[config.mk]
export PLATFORM = asap7
export DESIGN_NAME = butterfly_pipe
export DESIGN_NICKNAME = d
export VERILOG_FILES = /design/src/rtl/butterfly_pipe.sv
export SDC_FILE = /design/constraint.sdc
export NUM_CORES = 2
export LEC_CHECK = 0
export BUFFER_PORTS_ARGS = -buffer_cell BUFx2_ASAP7_75t_R
export CORE_MARGIN = 2
export CORE_UTILIZATION = 57
export CORNER = BC
export DETAILED_ROUTE_END_ITERATION = 12
export GPL_TIMING_DRIVEN = 0
export PLACE_DENSITY = 0.76
export SKIP_CTS_REPAIR_TIMING = 1
export SYNTH_ARGS = -nofsm -noshare
export SYNTH_HDL_FRONTEND = slang
export SYNTH_SLANG_ARGS = --single-unit
[constraint.sdc]
# times in ps, capacitances in fF
create_clock -name clk -period 1503 [get_ports clk]
set_input_delay 75.15 -clock clk [delete_from_list [all_inputs] [get_ports clk]]
set_output_delay 75.15 -clock clk [all_outputs]
set_load 3 [all_outputs]
[src/rtl/butterfly_pipe.sv]
// Four-stage radix-2 butterfly for the Kyber NTT/INTT datapath: Cooley-Tukey,
// Gentleman-Sande or bypass per beat, with mode and tag carried down a stallable pipe.
module butterfly_pipe #(
    parameter int unsigned W         = 16,
    parameter int unsigned Q         = 3329,
    parameter int unsigned QINV      = 3327,
    parameter int unsigned TAG_W     = 8,
    parameter int unsigned HALF_INTT = 1
) (
    input  logic             clk,
    input  logic             rst,
    input  logic             in_valid,
    output logic             in_ready,
    input  logic [1:0]       in_mode,
    input  logic [W-1:0]     in_a,
    input  logic [W-1:0]     in_b,
    input  logic [W-1:0]     in_w,
    input  logic [TAG_W-1:0] in_tag,
    output logic             out_valid,
    input  logic             out_ready,
    output logic [W-1:0]     out_c,
    output logic [W-1:0]     out_d,
    output logic [TAG_W-1:0] out_tag,
    output logic [1:0]       out_mode
);

    localparam logic [1:0]   MODE_NTT  = 2'b00;
    localparam logic [1:0]   MODE_INTT = 2'b01;
    localparam logic [1:0]   MODE_IDLE = 2'b11;
    localparam logic [W-1:0] Q_W       = W'(Q);
    localparam logic [W-1:0] QINV_W    = W'(QINV);
    localparam logic [W:0]   Q_X       = (W+1)'(Q);
    localparam logic [2*W:0] Q_M       = (2*W+1)'(Q);

    function automatic logic [W-1:0] add_mod(input logic [W-1:0] x, input logic [W-1:0] y);
        logic [W:0] s;
        s = {1'b0, x} + {1'b0, y};
        if (s >= Q_X) s = s - Q_X;
        return W'(s);
    endfunction

    function automatic logic [W-1:0] sub_mod(input logic [W-1:0] x, input logic [W-1:0] y);
        logic [W:0] s;
        s = {1'b0, x} - {1'b0, y};
        if (x < y) s = s + Q_X;
        return W'(s);
    endfunction

    // x*2^-W mod Q; x < Q*2^W so the shifted sum is below 2Q and one subtract suffices
    function automatic logic [W-1:0] mont(input logic [2*W-1:0] x);
        logic [W-1:0]   m;
        logic [2*W-1:0] mq;
        logic [2*W:0]   t;
        m  = x[W-1:0] * QINV_W;
        mq = (2*W)'(m) * (2*W)'(Q_W);
        t  = ({1'b0, x} + {1'b0, mq}) >> W;
        if (t >= Q_M) t = t - Q_M;
        return W'(t);
    endfunction

    function automatic logic [W-1:0] half(input logic [W-1:0] x);
        logic [W:0] s;
        s = x[0] ? ({1'b0, x} + Q_X) : {1'b0, x};
        return W'(s >> 1);
    endfunction

    logic             w_adv;
    logic [W-1:0]     w_s1_a, w_s1_b, w_s2_b, w_s3_c, w_s3_d, w_s4_c, w_s4_d;
    logic [2*W-1:0]   w_p1, w_p2;

    logic             r_s1_v, r_s2_v, r_s3_v;
    logic [1:0]       r_s1_mode, r_s2_mode, r_s3_mode;
    logic [TAG_W-1:0] r_s1_tag, r_s2_tag, r_s3_tag;
    logic [W-1:0]     r_s1_a, r_s1_b, r_s1_w, r_s2_a, r_s2_b, r_s3_c, r_s3_d;
    logic [2*W-1:0]   r_s1_p, r_s2_p;

    assign w_adv    = !out_valid || out_ready;
    assign in_ready = w_adv;
    assign w_p1     = (2*W)'(in_b) * (2*W)'(in_w);
    assign w_p2     = (2*W)'(r_s1_b) * (2*W)'(r_s1_w);

    // Per-stage datapath: NTT multiplies first, INTT adds/subtracts first
    always_comb begin
        w_s1_a = in_a;
        w_s1_b = in_b;
        if (in_mode == MODE_INTT) begin
            w_s1_a = add_mod(in_a, in_b);
            w_s1_b = sub_mod(in_a, in_b);
        end
        w_s2_b = r_s1_b;
        if (r_s1_mode == MODE_NTT) w_s2_b = mont(r_s1_p);
        w_s3_c = r_s2_a;
        w_s3_d = r_s2_b;
        if (r_s2_mode == MODE_NTT) begin
            w_s3_c = add_mod(r_s2_a, r_s2_b);
            w_s3_d = sub_mod(r_s2_a, r_s2_b);
        end else if (r_s2_mode == MODE_INTT) begin
            w_s3_d = mont(r_s2_p);
        end
        w_s4_c = r_s3_c;
        w_s4_d = r_s3_d;
        if (HALF_INTT != 0 && r_s3_mode == MODE_INTT) begin
            w_s4_c = half(r_s3_c);
            w_s4_d = half(r_s3_d);
        end
    end

    // All stages advance together; idle beats are accepted but never marked valid
    always_ff @(posedge clk) begin
        if (rst) begin
            r_s1_v <= 1'b0; r_s2_v <= 1'b0; r_s3_v <= 1'b0; out_valid <= 1'b0;
            r_s1_mode <= '0; r_s2_mode <= '0; r_s3_mode <= '0; out_mode <= '0;
            r_s1_tag <= '0; r_s2_tag <= '0; r_s3_tag <= '0; out_tag <= '0;
            r_s1_a <= '0; r_s1_b <= '0; r_s1_w <= '0; r_s1_p <= '0;
            r_s2_a <= '0; r_s2_b <= '0; r_s2_p <= '0;
            r_s3_c <= '0; r_s3_d <= '0;
            out_c <= '0; out_d <= '0;
        end else if (w_adv) begin
            r_s1_v    <= in_valid && (in_mode != MODE_IDLE);
            r_s1_mode <= in_mode;
            r_s1_tag  <= in_tag;
            r_s1_a    <= w_s1_a;
            r_s1_b    <= w_s1_b;
            r_s1_w    <= in_w;
            r_s1_p    <= w_p1;
            r_s2_v    <= r_s1_v;
            r_s2_mode <= r_s1_mode;
            r_s2_tag  <= r_s1_tag;
            r_s2_a    <= r_s1_a;
            r_s2_b    <= w_s2_b;
            r_s2_p    <= w_p2;
            r_s3_v    <= r_s2_v;
            r_s3_mode <= r_s2_mode;
            r_s3_tag  <= r_s2_tag;
            r_s3_c    <= w_s3_c;
            r_s3_d    <= w_s3_d;
            out_valid <= r_s3_v;
            out_mode  <= r_s3_mode;
            out_tag   <= r_s3_tag;
            out_c     <= w_s4_c;
            out_d     <= w_s4_d;
        end
    end

endmodule

# Word-level counts from Yosys, hierarchy flattened
# Index checks and enable logic that the tools add are counted.
[op_classes]
muxes = 16
magnitude_cmp = 6
multipliers = 6
n_reduce_logical = 5
eq_ne = 4
add_sub_neg = 14
[op_table]
columns = ["cell", "count"]
rows = [
  ["$mux W16", 14],
  ["$ge A17 B12 Y1 const B", 4],
  ["$add A32 B28 Y33", 2],
  ["$mul A16 B16 Y32", 2],
  ["$sub A16 B12 Y16 const B", 4],
  ["$mul A16 B12 Y28 const B", 2],
  ["$add A16 B12 Y17 const B", 2],
  ["$add A16 B16 Y17", 2],
  ["$mux W17", 2],
  ["$add A16 B12 Y16 const B", 2],
  ["$lt A16 B16 Y1", 2],
  ["$mul A16 B12 Y16 const B", 2],
  ["$sub A16 B16 Y16", 2],
  ["$eq A2 B1 Y1 const B", 3],
  ["$logic_not A2 Y1", 2],
  ["$ne A2 B2 Y1 const B", 1],
  ["$logic_and A1 B1 Y1", 1],
  ["$logic_not A1 Y1", 1],
  ["$logic_or A1 B1 Y1", 1],
]
[totals]
elab_cells = 74
reg_bits = 252
inputBits = 62

# Depth between registers and ports, before layout
[logic_depth]
depth_word = 7
depth_mapped = 46
mapped_depth_nobuf = 43

# Worst setup path before layout
# Ideal clock, no wire load.
[synth_timing]
kind = "reg2reg"
startpoint = "register r_s2_p[3]"
endpoint = "register r_s3_d[1]"
setup_slack_ps = 414.2
required_ps = 1492.9
t_arrival_ps = 1078.7
n_path_buf = 4
path_stages_with_launch = 40
synth_period_minus_slack_ps = 1088.8
setup_time_ps = 10.1
path_cell_list = "DFFHQNx1 > BUFx2 > BUFx2 > INVx1 > FAx1 > INVx1 > FAx1 > XOR2x2 > XNOR2x2 > XNOR2x2 > FAx1 > XNOR2x2 > NOR2x1 > AND3x1 > OA21x2 > NOR3x1 > OA211x2 > OA221x2 > [4 not listed] > FAx1 > INVx1 > FAx1 > MAJx2 > AO32x1 > OR4x1 > AO21x1 > AO21x1 > AO21x1 > AO221x1 > AO21x1 > OA211x2 > AND4x1 > BUFx3 > AO21x1 > XNOR2x1 > AO221x1 > OA211x2"
[synth_between]
elab_chain_cells = 7
elab_cells_between_ends = 8
[synth_rtl]
columns = ["element", "line", "rtl"]
rows = [
  ["start, declared", "75", "logic [2*W-1:0] r_s1_p, r_s2_p;"],
  ["start signal, assigned", "131", "r_s2_p <= w_p2;"],
  ["$mul A16 B12 Y16", "54", "m = x[W-1:0] * QINV_W;"],
  ["$mul A16 B12 Y28", "55", "mq = (2*W)'(m) * (2*W)'(Q_W);"],
  ["$add A32 B28 Y33 (*)", "56", "t = ({1'b0, x} + {1'b0, mq}) >> W;"],
  ["$sub A16 B12 Y16 or $ge A17 B12 Y1 (tied branches)", "57", "if (t >= Q_M) t = t - Q_M;"],
  ["$mux W16 (*)", "57", ""],
  ["$mux W16 (*)", "97", "end else if (r_s2_mode == MODE_INTT) begin"],
  ["$mux W16 (*)", "94", "if (r_s2_mode == MODE_NTT) begin"],
  ["end signal, assigned", "136", "r_s3_d <= w_s3_d;"],
  ["end, declared", "74", "logic [W-1:0] r_s1_a, r_s1_b, r_s1_w, r_s2_a, r_s2_b, r_s3_c, r_s3_d;"],
]
# Mark *: on every way between the ends. The rest lies on a longest branch, timed or not.
# A chain may end at the register's enable or synchronous reset.

# Worst setup path after layout
# Same ends and word-level chain as after synthesis.

==> flow_summary.toml <==
[status]
outcome = "finished clean"

[synthesis]
yosys-top-cells-count = "INVx1 (1049), FAx1 (541), XNOR2x2 (471)"
synth.most_common_cell = "INVx1"
yosysTopAreaCell = "FAx1"
ys_ff_latch = 252
synth-async-reset-ratio_pct = 0
synthesis.area_um2 = 651.3
netlist.area_leader.share_pct = 16.96
synth_top_flop_cell = "DFFHQNx1"
synth_nets = 6236
ys_top_cells_by_area = "FAx1 (17%), XNOR2x2 (12%), DFFHQNx1 (11%)"
synthCells = 5633
ys_warn_count = 1
avgSynthCellArea_um2 = 0.1156
synth_cell_types = 59
synth_seq_area_share_pct = 11.28

[timing]
hold_viol = 0
fin_crit_ps = 1192
tns_ps = 0
finalClockSkew_ps = 8.078
fmax_mhz = 839.1
setup_viol = 0
rsz0062_at_grt = "no"
maxSlewHeadroom_pct = 62.46
report.final.slew_viol_count = 0
worstMarginPinSlew_ps = 120.1
fin_crit_sh_pct = 79.29

[detailed_routing]
drtIter0Drc = 1273
drt-wirelength-per-cell_um = 2.654
dr_wl_m3_mm = 7.937
vias = 48130
drc = 0
routed_via_density = 7.941
firstDrtPassIters = 5
totalWireLength_mm = 16.09
postRouteAntennaNets = 0
m4_length_mm = 2.408
wl_m2_mm = 5.333

[critical_path]
startpoint_type = "flip-flop"
path_max_fanout = 10
cp-end-kind = "flip-flop"
slowest_delay_ps = 82
worstPathArrival_ps = 1256
r2r_cells = 39
slowest_stage = "FAx1"
crit_type = "flip-flop to flip-flop"
crit_required_ps = 1567

[finish]
nets = 6343
multiInputGateArea_um2 = 507.4
drive_gt1_share_pct = 40.45
regArea_um2 = 73.48
area_growth_pct = 3.566
num-fill-cells = 6027
antenna_cells = 0

[cts]
clock-root-buffer = "BUFx8"
cts_tree = "built"
clock_sinks = 252
cts_buffers = 16
cts_htree_levels = 1
clkLatencyLatePin_ps = 69
clk_transition_reported_paths_ps = 18
clk_path_buf_depth = 3

[global_routing]
grt_pass1_vias = 43340
overflow = 0
grt_usage_pct = 13.22
grt_start_max_net_pins = 26
grt_pass1_wl_mm = 24.27

[floorplanning]
initial_core_util_pct = 57.64
core_um2 = 1130
io_pins = 106
die_w_um = 37.80
die-area_um2 = 1429
die_h_um = 37.80
rows = 124

[hold_path]
hold_depth = 2
hold_class = "primary input to flip-flop"

[placement]
port_buffers = 89
place_hpwl_mm = 13.54
gp_congestion = 0.6357

[job]
drv_cap = 0
cell usage in the layout (no fill, tap or decap), types with 14 or more instances in the layout:
cell / n
BUFx3: 14
AND2x2: 443
NOR2x1: 389
FAx1: 541
AOI211x1: 46
OR4x1: 45
XNOR2x2: 471
AND4x1: 45
OR3x1: 138
BUFx16f: 14
AO21x1: 243
OA21x2: 133
NAND2x1: 278
OR2x2: 99
BUFx2: 393
AOI21x1: 71
AO32x1: 22
AO31x2: 14
XOR2x2: 208
MAJx2: 211
OA211x2: 230
OAI21x1: 39
DFFHQNx1: 252
INVx1: 1049
AND3x1: 134
XNOR2x1: 15
OA31x2: 18
AO221x1: 40
sequential cells by signal, summed over array words and instances, names as in the netlist, 8 cells and up:
name	cells
r_s3_d	16
r_s1_w	16
r_s1_a	16
r_s3_c	16
r_s1_tag	8
r_s2_tag	8
r_s3_tag	8
r_s1_p	32
r_s1_b	16
out_tag	8
out_c	16
r_s2_p	32
r_s2_b	16
out_d	16
r_s2_a	16
kinds of logic after synthesis:
kind of cell,count (synthesis),share of synthesized area (%)
AO/OA/AOI/OAI,929,16.96
adder cells (fa/ha/maj),752,21.21
XOR/XNOR,695,17.15
buffers and inverters,1375,10.81
AND/OR/NAND/NOR,1630,22.59
flip-flops,252,11.28
routing by layer:
layer	share of wire, %	track usage [%]	up-vias
M3	49	27.44	3754
M6	0.0062	0.004263	2
M2	33	30.44	27220
M4	15	4.163	266
M7	0.0062	0.01542	-
M1	-	-	16890
M5	2.5	2.053	4
critical path: cells and delay by family, from the launching register on:
kind	cells	cell delay, ps
XOR/XNOR	6	165
buffers and inverters	7	167
AND/OR/NAND/NOR	7	141
flip-flops	1	51
adder cells (fa/ha/maj)	6	315
AO/OA/AOI/OAI	13	334
path summary, 6_finish.rpt:
check,start,to,slack (ps)
worst min-delay path,in_tag[4],r_s1_tag[4]$_SDFFE_PP0P_,23
worst max-delay path,r_s2_p[3]$_SDFFE_PP0P_,r_s3_d[1]$_SDFFE_PP0P_,311
worst min register to register,r_s3_v$_SDFFE_PP0P_,out_valid$_SDFFE_PP0P_,37
worst max register to register,r_s2_p[3]$_SDFFE_PP0P_,r_s3_d[1]$_SDFFE_PP0P_,311
stage by stage:
step | utilization, % | area, µm² | worst slack (ps) | cells | hold WS, ps
after floorplan | - | 651.3 | 414.2 | 5633 | 36.88
after global placement | 59.01 | 666.8 | 332.4 | 6033 | 39.11
after detailed placement | 59.01 | 666.8 | 319.1 | 6033 | 38.76
after CTS | 59.69 | 674.5 | 321.3 | 6061 | 20.75
after global routing | 59.69 | 674.5 | 280.7 | 6061 | 21.48
final | 59.69 | 674.5 | 311.3 | 6061 | 22.70
layout make-up:
| class | instances | share of cell area [%] |
|---|---|---|
| multi-input combinational | 4006 | 75.23 |
| sequential | 252 | 10.89 |
| clock buffer | 22 | 0.9230 |
| clock inverter | 6 | 0.2140 |
| buffer | 323 | 3.599 |
| inverter | 1052 | 6.835 |
| tap | 311 | 1.345 |
| timing repair buffer | 89 | 0.9619 |
Power is not shown: default switching activity piles up to over one toggle a cycle in this logic, so the estimate is an artifact.
